### src/rtl/spi_input_conditioner.sv
// Conditions the raw SPI pins into the s_clk domain: 2-flop synchroniser plus
// debounce filter per pin, with registered 1-cycle edge pulses for SCLK and CS.
module spi_input_conditioner #(
  parameter int COUNTER_WIDTH = 3,
  parameter int WAIT_TIME     = 3
) (
  input  logic s_clk,
  input  logic reset,
  input  logic sclk_pin,
  input  logic cs_pin,
  input  logic mosi_pin,
  output logic sclk_q,
  output logic sclk_rise,
  output logic sclk_fall,
  output logic cs_q,
  output logic cs_fall,
  output logic cs_rise,
  output logic mosi_q
);

  localparam logic [COUNTER_WIDTH-1:0] WAIT_C  = COUNTER_WIDTH'(WAIT_TIME);
  localparam logic [COUNTER_WIDTH-1:0] CNT_ONE = COUNTER_WIDTH'(1);
  // Channel index: 0 = SCLK, 1 = CS (idles high), 2 = MOSI.
  localparam logic [2:0] RST_LVL = 3'b010;

  logic [2:0] pin_w;
  logic [2:0] sync0_q;
  logic [2:0] sync1_q;
  logic [2:0] level_q;
  logic [2:0] level_d;
  logic [COUNTER_WIDTH-1:0] cnt_q [3];
  logic [COUNTER_WIDTH-1:0] cnt_d [3];
  logic [1:0] rise_q;
  logic [1:0] rise_d;
  logic [1:0] fall_q;
  logic [1:0] fall_d;

  assign pin_w = {mosi_pin, cs_pin, sclk_pin};

  // Any sample matching the accepted level restarts the count, so a change needs
  // WAIT_TIME+1 consecutive differing samples; the counter clears on acceptance.
  always_comb begin
    level_d = level_q;
    for (int i = 0; i < 3; i++) begin
      cnt_d[i] = '0;
      if (sync1_q[i] != level_q[i]) begin
        if (cnt_q[i] == WAIT_C) begin
          level_d[i] = sync1_q[i];
        end else begin
          cnt_d[i] = cnt_q[i] + CNT_ONE;
        end
      end
    end
    rise_d = level_d[1:0] & ~level_q[1:0];
    fall_d = ~level_d[1:0] & level_q[1:0];
  end

  always_ff @(posedge s_clk or posedge reset) begin
    if (reset) begin
      sync0_q <= RST_LVL;
      sync1_q <= RST_LVL;
      level_q <= RST_LVL;
      rise_q  <= '0;
      fall_q  <= '0;
      for (int i = 0; i < 3; i++) cnt_q[i] <= '0;
    end else begin
      sync0_q <= pin_w;
      sync1_q <= sync0_q;
      level_q <= level_d;
      rise_q  <= rise_d;
      fall_q  <= fall_d;
      for (int i = 0; i < 3; i++) cnt_q[i] <= cnt_d[i];
    end
  end

  assign sclk_q    = level_q[0];
  assign sclk_rise = rise_q[0];
  assign sclk_fall = fall_q[0];
  assign cs_q      = level_q[1];
  assign cs_rise   = rise_q[1];
  assign cs_fall   = fall_q[1];
  assign mosi_q    = level_q[2];

endmodule
### config.mk
export PLATFORM = asap7
export DESIGN_NAME = spi_input_conditioner
export DESIGN_NICKNAME = d
export VERILOG_FILES = /design/src/rtl/spi_input_conditioner.sv
export SDC_FILE = /design/constraint.sdc
export NUM_CORES = 1
export LEC_CHECK = 0
export BUFFER_PORTS_ARGS = -buffer_cell BUFx2_ASAP7_75t_R
export CAP_MARGIN = 20
export CORE_AREA = 1 1 5.7 5.9
export CORNER = TC
export CTS_CLUSTER_SIZE = 24
export DETAILED_ROUTE_END_ITERATION = 16
export DIE_AREA = 0 0 6.7 6.9
export HOLD_SLACK_MARGIN = 12.0
export PLACE_DENSITY = 0.9
export SLEW_MARGIN = 20
export SYNTH_ARGS = -nofsm -noshare
export SYNTH_HDL_FRONTEND = slang
export SYNTH_SLANG_ARGS = --single-unit
### constraint.sdc
# times in ps, capacitances in fF
create_clock -name s_clk -period 470 [get_ports s_clk]
set_input_delay 23.5 -clock s_clk [delete_from_list [all_inputs] [get_ports s_clk]]
set_output_delay 23.5 -clock s_clk [all_outputs]
set_load 2 [all_outputs]
Word level (Yosys, flattened, before mapping)
Index checks and enable logic that the tools add are counted.

word-level totals
  register bits = 22
  bits of input ports = 5
  output and inout port bits = 7
  word-level logic and storage cells = 33

operators by class
  add/subtract/negate cells = 3
  equality and inequality tests = 6
  multiplexer cells = 10
  bitwise gates (word level) = 4
  reduce and logical (&&, ||, !) cells = 1

operators by type and width
  cell                                                                    number
  3-bit two-way mux                                                       6
  3-bit by 1-bit adder with 3-bit output (second input constant)          3
  3-bit by 2-bit equality test with 1-bit output (second input constant)  3
  2-bit AND                                                               2
  1-bit two-way mux                                                       4
  2-bit NOT                                                               2
  1-bit != test                                                           3
  2-bit AND reduction                                                     1

Depth between registers and ports, before layout
Gate-level depths: netlist of run 1.

  word-level depth = 5
  depth in mapped cells = 3
  gate-level depth less buffers = 3

Worst setup path before layout of run 1
Ideal clock, no wire load.

  path kind = reg-to-reg
  start = reg cnt_q[6] in the netlist's numbering
  end = reg level_q[0]
  library setup time = 18.8 ps
  data arrival time = 136.5 ps
  required time = 451.2 ps
  setup slack = 314.7 ps
  stages on the path, launching flop included = 4
  buffers on the path = 0
  period minus slack after synthesis = 155.3 ps
  cell sequence = DFFASRHQNx1 > NOR2x1 > AO21x1 > OA21x2

on the way
  word-level cells in the longest chain between the ends = 3

ends and longest elaborated chain
  what                                            RTL line  RTL
  from (decl)                                     31        logic [COUNTER_WIDTH-1:0] cnt_q [3];
  3-bit by 2-bit equality test with 1-bit output  47        if (cnt_q[i] == WAIT_C) begin
  1-bit two-way mux                               47
  1-bit two-way mux                               46        if (sync1_q[i] != level_q[i]) begin
  to (signal assigned)                            69        level_q <= level_d;
  to (decl)                                       29        logic [2:0] level_q;

Every way passes these cells.
A chain may end at the register's enable or synchronous reset.

Worst setup path after layout of run 1
  start = reg level_q[1]
  end = out cs_q

RTL lines
  what       RTL line  RTL
  to (decl)  15        output logic cs_q,

No word-level cell between the ends.

==> metrics.cfg, run 1 <==
[synth]
synth_sequential_area_ratio_pct = 66.8
synth_largest_type_area_fraction_pct = 66.8
synthesis.instances = 70
netlist.top_cell.by_area = DFFASRHQNx1
avgSynthCellArea_um2 = 0.178
synthesis.area_um2 = 12.5
netlist-cell-type-count = 15
synth-warning-count = 1
biggest_area_contributors_in_the_synthesized_netlist = DFFASRHQNx1 67%, XOR2x2 7.7%, INVx1 4.9%
ys_seq_elements = 22

[timing]
max_clock_freq_mhz = 5360
worst-slew-pin-transition_ps = 183
layout_min_cycle_time_ps = 187
post-route-worst-setup-slack_ps = 283
clock-skew-final_ps = 4.12
rsz0062_at_grt = no
period_share_pct = 39.7
slew-limit-headroom_pct = 42.9
finalHoldViolations = 0
report.final.slew_viol_count = 0
worst_hold_slack_ps = 14.9
totalNegativeSetupSlack_ps = 0
finalSetupViolCount = 0

[setup_path]
timing.reg2reg.setup_slack_ps = 305
reg2reg_path_depth = 3
critPathMaxFanout = 3
regToRegEndpoint = level_q[0]$_DFF_PP0_
critPathLaunchType = flip-flop
cp.required_ps = 447
worstReg2RegStart = cnt_q[6]$_DFF_PP0_
critPathCaptureType = output pin
crit_type = flip-flop to output pin
worstPathArrival_ps = 163

[route]
final_antenna_net_count = 0
amount_of_wire_on_m3_after_detailed_routing_um = 87
wl_per_cell_um = 1.05
sum_of_m4_wire_segment_lengths_after_detailed_routing_um = 18
m2Wirelength_um = 46
drt_wl_total_um = 156
drc_errors = 0
drt_pre_antenna_iters = 3
avgViaCountPerCell = 4.58
drt-initial-drc-count = 2
vias = 683

[worst_hold_path]
timing.hold.worst.class = input pin to async pin

[placed_design]
place.gp.congestion = 0.477
placed_area_um2 = 15.2
pre_cts_setup_slack_ps = 308
detailedPlacementHpwl_um = 113
count_of_buffers_inserted_at_the_top_level_ports = 11

[die]
starting_density_of_the_core_pct = 58.5
boundaryPins = 12
die-area_um2 = 46.2
row_count = 17
die-height_um = 6.90
fp.coreArea_um2 = 21.3
chipWidth_um = 6.70

[grt]
grt_util_all_layers_pct = 4.78
grt_pass1_wl_um = 270
grt_start_max_net_pins = 23
grt-ovfl-total = 0
number_of_global_route_vias_before_repair = 659

[cts]
cts-resized-gates = 0
cts-buffers-inserted = 3
clk_root_buffer_cell = BUFx2
clk_latency_ps = 47
clock_tree_from_tritoncts = done
ctsHoldBuffers = 9
cts_post_setup_buffers_inserted = 0
cts-root-to-sink-buffers = 2
clk_pin_slew_ps = 36
clock_sink_count = 22
ctsHtreeMaxLevel = 1

[final_layout]
most_common_library_cell_in_the_layout_ignoring_fill_and_taps = BUFx2
filler_cell_count = 103
final_layout_size_suffix_gt1_share_pct = 38.3
most-common-layout-cells = 23 x BUFx2, 22 x DFFASRHQNx1, 22 x TIEHIx1
flow.area_growth_from_synthesis_pct = 30.1
n_antenna_cell = 0
fin_area_um2 = 16.2
finalNetCount = 121

[power]
worst_ir_drop_vdd_mv = 3.28
power.density_cell_area_nw_per_um2 = 9540
p_leak_nw = 9.31

[outcome]
result_of_the_run = completed

[flow_run]
max_cap_violations = 0

final cells by class:
cell class                 instances  area [um2]  area share (%)
sequential                        22        8.34            51.3
tap                               34       0.991            6.10
multi-input combinational         31        3.37            20.7
inverter                          16       0.729            4.49
tie                               22       0.962            5.92
clock buffer                       4       0.394            2.42
timing repair buffer              20        1.46            8.98
critical path: stages, from the launching register on:
cell and delay, ps:
DFFASRHQNx1 77, INVx2 16, BUFx2 23
cells in the mapped netlist:
cell         number
DFFASRHQNx1      22
INVx1            14
AND2x2            6
XOR2x2            6
AND4x1            3
NAND2x1           3
NOR2x1            3
OA211x2           3
AO21x1            2
INVx2             2
OA21x2            2
AND3x1            1
AND4x2            1
AOI21x1           1
TIEHIx1           1
per-stage QoR:
| stage | total power, mW | instances | utilization (%) |
|---|---|---|---|
| 2_1_floorplan | 0.116 | 91 | - |
| 3_3_place_gp | 0.124 | 136 | 71.3 |
| 3_5_place_dp | 0.126 | 136 | 71.3 |
| 4_1_cts | 0.156 | 149 | 76.2 |
| 5_1_grt | 0.160 | 149 | 76.2 |
| 6_report | 0.155 | 149 | 76.2 |
cell families after synthesis:
group	after synthesis	share of synthesized area [%]
compound gates	8	6.78
flops	22	66.8
xor+xnor	6	7.71
simple gates	17	12.5
other cells	1	0.350
buf+inv	16	5.84
worst max-delay path by stage:
stage / start / endpoint / cells past startpoint
finish: level_q[1]$_DFF_PP1_ / cs_q / 2
detailed placement: cnt_q[6]$_DFF_PP0_ / level_q[0]$_DFF_PP0_ / 3
CTS: level_q[1]$_DFF_PP1_ / cs_q / 2
floorplan: cnt_q[6]$_DFF_PP0_ / level_q[0]$_DFF_PP0_ / 3
global route: level_q[1]$_DFF_PP1_ / cs_q / 2
global placement: cnt_q[6]$_DFF_PP0_ / level_q[0]$_DFF_PP0_ / 3
registers in the layout, indices dropped and copies added (netlist names):
signal	cells
rise_q	2
sync1_q	3
fall_q	2
level_q	3
cnt_q	9
sync0_q	3
report_power, final:
group / switching, mW / internal, mW
combinational: 0.0212 / 0.0324
sequential: 0.0122 / 0.0594
clock: 0.0159 / 0.0137
layer usage:
| metal | vias up | track usage, % | share of wire, % |
|---|---|---|---|
| M1 | 280 | - | - |
| M2 | 363 | 8.76 | 29 |
| M3 | 33 | 9.57 | 56 |
| M4 | 7 | 2.74 | 12 |
| M5 | 0 | 2.52 | 2.6 |
| M6 | 0 | 0 | 0 |
| M7 | - | 0 | 0 |
(Power assumes the default switching activity.)
==> run 2: changes to the inputs <==
--- a/config.mk
+++ b/config.mk
@@ -7,13 +7,13 @@
 export LEC_CHECK = 0
 export BUFFER_PORTS_ARGS = -buffer_cell BUFx2_ASAP7_75t_R
 export CAP_MARGIN = 20
-export CORE_AREA = 1 1 5.7 5.9
+export CORE_AREA = 1 1 5.9 6.1
 export CORNER = TC
 export CTS_CLUSTER_SIZE = 24
 export DETAILED_ROUTE_END_ITERATION = 16
-export DIE_AREA = 0 0 6.7 6.9
+export DIE_AREA = 0 0 6.9 7.1
 export HOLD_SLACK_MARGIN = 12.0
-export PLACE_DENSITY = 0.9
+export PLACE_DENSITY = 0.84
 export SLEW_MARGIN = 20
 export SYNTH_ARGS = -nofsm -noshare
 export SYNTH_HDL_FRONTEND = slang
==> constraint.sdc (replaced) <==
# times in ps, capacitances in fF
create_clock -name s_clk -period 190 [get_ports s_clk]
set_input_delay 9.5 -clock s_clk [delete_from_list [all_inputs] [get_ports s_clk]]
set_output_delay 9.5 -clock s_clk [all_outputs]
set_load 2 [all_outputs]
==> run 2 against run 1 <==
Via count up 8.5%. Register-to-register slack lost 280 ps. Clock skew decreased by 0.46 ps. Clock power up 79%. Wire length is 21% higher. Global-route usage grew 0.65 points. Final area up 3.5%. Count of clock-buffer cells in the layout down 1. Combinational power increased to 2.6 times the previous value. Flip-flop and latch count did not move. First-iteration DRC count rose to 7.5 times the previous value. Largest power group unchanged.
==> metrics.cfg, run 2 (synthesis results as in run 1) <==
[outcome]
result_of_the_run = completed

[worst_hold_path]
timing.hold.worst.class = input pin to async pin

[setup_path]
critical_path.slowest_cell = DFFASRHQNx1
cp_cell_sequence = INVx2 > BUFx2
worstSetupStartpoint = level_q[1]$_DFF_PP1_
crit_cells = 2
crit_type = flip-flop to output pin
cp.required_ps = 181
worstSetupEndpoint = cs_q
timing.reg2reg.setup_slack_ps = 25
regToRegEndpoint = level_q[0]$_DFF_PP0_
critPathCaptureType = output pin
worst-path-buf-inv = 2
cp_top_family = flip-flops
reg2reg_path_depth = 3
cp_slowest_stage_delay_ps = 77
worstPathArrival_ps = 163
critPathMaxFanout = 3
critPathLaunchType = flip-flop
worstReg2RegStart = cnt_q[6]$_DFF_PP0_

[grt]
grt-ovfl-total = 0
grt_start_max_net_pins = 12
number_of_global_route_vias_before_repair = 800
grt_pass1_wl_um = 329
grt_util_all_layers_pct = 5.43

[final_layout]
finalNetCount = 130
filler_cell_count = 121
fin_area_um2 = 16.8
final_layout_size_suffix_gt1_share_pct = 42.3
ff_latch_area_um2 = 8.34
flow.area_growth_from_synthesis_pct = 34.7
area_taken_by_multi_input_logic_gates_um2 = 3.37
largest_register_ffs = 9
n_antenna_cell = 0
most-common-layout-cells = 30 x BUFx2, 22 x DFFASRHQNx1, 22 x TIEHIx1
most_common_library_cell_in_the_layout_ignoring_fill_and_taps = BUFx2
regMostFlops = cnt_q

[power]
worst_ir_drop_vdd_mv = 7.87
power.density_cell_area_nw_per_um2 = 21900
finalPower_mw = 0.369
p_leak_nw = 9.75

[timing]
worst_hold_slack_ps = 26.1
clock-skew-final_ps = 3.66
totalNegativeSetupSlack_ps = 0
post-route-worst-setup-slack_ps = 17.8
max_clock_freq_mhz = 5810
worst-slew-pin-transition_ps = 58.5
layout_min_cycle_time_ps = 172
rsz0062_at_grt = no
slew-limit-headroom_pct = 81.7
period_share_pct = 90.6
report.final.slew_viol_count = 0
finalSetupViolCount = 0
finalHoldViolations = 0

[die]
die-height_um = 7.10
fp.coreArea_um2 = 23.6
die-area_um2 = 49.0
starting_density_of_the_core_pct = 52.8
chipWidth_um = 6.90
row_count = 18
boundaryPins = 12

[route]
drt_pre_antenna_iters = 4
final_antenna_net_count = 0
wl_per_cell_um = 1.19
drt_wl_total_um = 189
drc_errors = 0
drt-initial-drc-count = 15
vias = 741
avgViaCountPerCell = 4.66

[cts]
cts-buffers-inserted = 3
cts-resized-gates = 0
ctsHoldBuffers = 16
cts-root-to-sink-buffers = 2
clock_tree_from_tritoncts = done
clk_root_buffer_cell = BUFx2
ctsHtreeMaxLevel = 1
clock_sink_count = 22
clk_latency_ps = 45
cts_post_setup_buffers_inserted = 0
clk_pin_slew_ps = 33

[placed_design]
count_of_buffers_inserted_at_the_top_level_ports = 11
detailedPlacementHpwl_um = 130
placed_area_um2 = 15.4
place.gp.congestion = 0.490
pre_cts_setup_slack_ps = 28.5

[flow_run]
max_cap_violations = 0

[run 2: worst reg2reg max path, stage by stage, from the launching register on]
cell and delay (ps):
DFFASRHQNx1 77, NOR2x1 29, AO21x1 25, OA21x2 22
[run 2: routing by layer]
| metal | vias up | global-route usage, % | routed length [um] |
|---|---|---|---|
| M7 | - | 0 | 0 |
| M6 | 0 | 0 | 0 |
| M5 | 0 | 1.93 | 5 |
| M4 | 8 | 1.67 | 15 |
| M3 | 38 | 13.3 | 108 |
| M2 | 398 | 9.28 | 59 |
| M1 | 297 | - | - |
[run 2: layout make-up]
| type | count | share of cell area [%] |
|---|---|---|
| Clock buffer | 3 | 1.30 |
| Inverter | 16 | 4.34 |
| Multi-Input combinational cell | 31 | 20.0 |
| Sequential cell | 22 | 49.6 |
| Tap cell | 36 | 6.24 |
| Tie cell | 22 | 5.72 |
| Timing Repair Buffer | 29 | 12.7 |
[run 2: worst min-delay path by stage]
stage | startpoint | endpoint | slack, ps | cells past startpoint
4_1_cts | reset | sync1_q[1]$_DFF_PP1_ | 21 | 5
2_1_floorplan | sclk_pin | sync0_q[0]$_DFF_PP0_ | -0.9 | 0
3_5_place_dp | cs_pin | sync0_q[1]$_DFF_PP1_ | 15 | 1
6_report | reset | sync1_q[1]$_DFF_PP1_ | 26 | 5
5_1_grt | mosi_pin | sync0_q[2]$_DFF_PP0_ | 25 | 5
3_3_place_gp | sclk_pin | sync0_q[0]$_DFF_PP0_ | 15 | 1
[run 2: per-stage QoR]
stage	util [%]	instances
final	71.2	159
after global routing	71.2	159
after CTS	71.2	159
after detailed placement	65.3	140
after global placement	65.3	140
after floorplan	-	91
[run 2: power by group]
| part | internal (mW) | total, mW | switching, mW |
|---|---|---|---|
| clock network | 0.0166 | 0.0532 | 0.0366 |
| registers | 0.147 | 0.178 | 0.0308 |
| logic | 0.0827 | 0.138 | 0.0549 |
==> run 3: changes to the inputs <==
--- a/config.mk
+++ b/config.mk
@@ -7,13 +7,13 @@
 export LEC_CHECK = 0
 export BUFFER_PORTS_ARGS = -buffer_cell BUFx2_ASAP7_75t_R
 export CAP_MARGIN = 20
-export CORE_AREA = 1 1 5.9 6.1
+export CORE_AREA = 1 1 6.7 6.9
 export CORNER = TC
 export CTS_CLUSTER_SIZE = 24
 export DETAILED_ROUTE_END_ITERATION = 16
-export DIE_AREA = 0 0 6.9 7.1
+export DIE_AREA = 0 0 7.7 7.9
 export HOLD_SLACK_MARGIN = 12.0
-export PLACE_DENSITY = 0.84
+export PLACE_DENSITY = 0.68
 export SLEW_MARGIN = 20
 export SYNTH_ARGS = -nofsm -noshare
 export SYNTH_HDL_FRONTEND = slang
==> run 3 against run 2 <==
Register-to-register slack about the same. Global-route usage is 1.8 points lower. Via count shrank 3.2%. Clock skew about the same. Final cell count grew 3.8%. Worst hold slack worse by 8.4 ps. Highest routed layer unchanged.
==> metrics.cfg, run 3 (synthesis results as in run 1) <==
[outcome]
result_of_the_run = completed

[route]
drc_errors = 0
wl_per_cell_um = 0.939
final_antenna_net_count = 0
drt_pre_antenna_iters = 3
avgViaCountPerCell = 4.35
drt-initial-drc-count = 26
vias = 717
drt_wl_total_um = 155

[setup_path]
crit_type = flip-flop to output pin
reg2reg_path_depth = 3
cp.required_ps = 181
worstReg2RegStart = cnt_q[6]$_DFF_PP0_
critPathMaxFanout = 3
timing.reg2reg.setup_slack_ps = 25
worstPathArrival_ps = 164
worstSetupStartpoint = level_q[1]$_DFF_PP1_
critPathCaptureType = output pin
regToRegEndpoint = level_q[0]$_DFF_PP0_
critPathLaunchType = flip-flop

[grt]
grt_pass1_wl_um = 286
grt_start_max_net_pins = 14
grt-ovfl-total = 0
number_of_global_route_vias_before_repair = 697
grt_util_all_layers_pct = 3.63

[timing]
max_clock_freq_mhz = 5760
period_share_pct = 91.4
report.final.slew_viol_count = 0
finalSetupViolCount = 0
worst-slew-pin-transition_ps = 48.6
finalHoldViolations = 0
rsz0062_at_grt = no
layout_min_cycle_time_ps = 174
slew-limit-headroom_pct = 84.8
totalNegativeSetupSlack_ps = 0
post-route-worst-setup-slack_ps = 16.4
clock-skew-final_ps = 3.62

[worst_hold_path]
timing.hold.worst.class = input pin to async pin

[placed_design]
pre_cts_setup_slack_ps = 29.3
place.gp.congestion = 0.458
place.detailed.instances = 145
count_of_buffers_inserted_at_the_top_level_ports = 11
detailedPlacementHpwl_um = 113
placed_area_um2 = 15.5

[final_layout]
n_antenna_cell = 0
flow.area_growth_from_synthesis_pct = 36.8
largest_register_ffs = 9
finalNetCount = 129
most_common_library_cell_in_the_layout_ignoring_fill_and_taps = BUFx2
finalCoreUtilization_pct = 53.1
final_cell_count_no_fill = 165
fin_area_um2 = 17.1
final_layout_size_suffix_gt1_share_pct = 42.3
regMostFlops = cnt_q
most-common-layout-cells = 30 x BUFx2, 22 x DFFASRHQNx1, 22 x TIEHIx1

[cts]
cts_post_setup_buffers_inserted = 0
clk_pin_slew_ps = 36
cts-buffers-inserted = 3
clk_root_buffer_cell = BUFx2
ctsHtreeMaxLevel = 1
cts-root-to-sink-buffers = 2
clk_latency_ps = 47
clock_sink_count = 22
clock_tree_from_tritoncts = done

[die]
chipWidth_um = 7.70
die-height_um = 7.90
starting_density_of_the_core_pct = 38.8
row_count = 21
fp.coreArea_um2 = 32.1
boundaryPins = 12
die-area_um2 = 60.8

[power]
p_leak_nw = 9.89
power.density_cell_area_nw_per_um2 = 22600
worst_ir_drop_vdd_mv = 9.74

[flow_run]
max_cap_violations = 0

run 3: cell count changes in the layout (fill, tap and decap cells not counted):
cell / delta
BUFx3: -1
BUFx8: +1
run 3: routing by layer:
| layer | up-vias | wire, um | GRT usage (%) |
|---|---|---|---|
| M3 | 23 | 78 | 7.19 |
| M1 | 296 | - | - |
| M6 | 0 | 0 | 0 |
| M5 | 0 | 7 | 2.17 |
| M4 | 6 | 9 | 0.820 |
| M2 | 392 | 60 | 7.70 |
| M7 | - | 0 | 0 |
run 3: timing repair:
item,4_1_cts,5_1_grt
endpoints found under the hold margin,12,0
gates resized for setup,0,0
hold buffers,16,0
run 3: area by class of cell:
type | instances | area [um2]
clock buffer | 4 | 0.394
fill | 178 | 15.1
inverter | 16 | 0.729
multi-input combinational | 31 | 3.37
sequential | 22 | 8.34
tap | 42 | 1.22
tie | 22 | 0.962
timing repair buffer | 28 | 2.06
run 3: worst max path at each step:
stage | endpoint | slack [ps] | cells after the start
floorplan | level_q[0]$_DFF_PP0_ | 35 | 3
global placement | level_q[0]$_DFF_PP0_ | 31 | 3
detailed placement | level_q[0]$_DFF_PP0_ | 29 | 3
CTS | cs_q | 15 | 2
global route | cs_q | 11 | 2
finish | cs_q | 16 | 2
run 3: report_power, final:
part	internal [mW]	switching, mW	total (mW)
clock	0.0340	0.0398	0.0737
sequential	0.147	0.0299	0.177
combinational	0.0823	0.0532	0.136
total	0.263	0.123	0.386
run 3: per-stage QoR:
stage	power, mW	hold slack (ps)
finish	0.386	17.7
floorplan	0.287	-0.876
detailed placement	0.311	15.0
CTS	0.389	16.9
global route	0.399	18.0
global placement	0.308	14.9
run 3: critical path, stage by stage (launching register included):
cell and delay (ps):
DFFASRHQNx1 77, INVx2 16, BUFx2 23
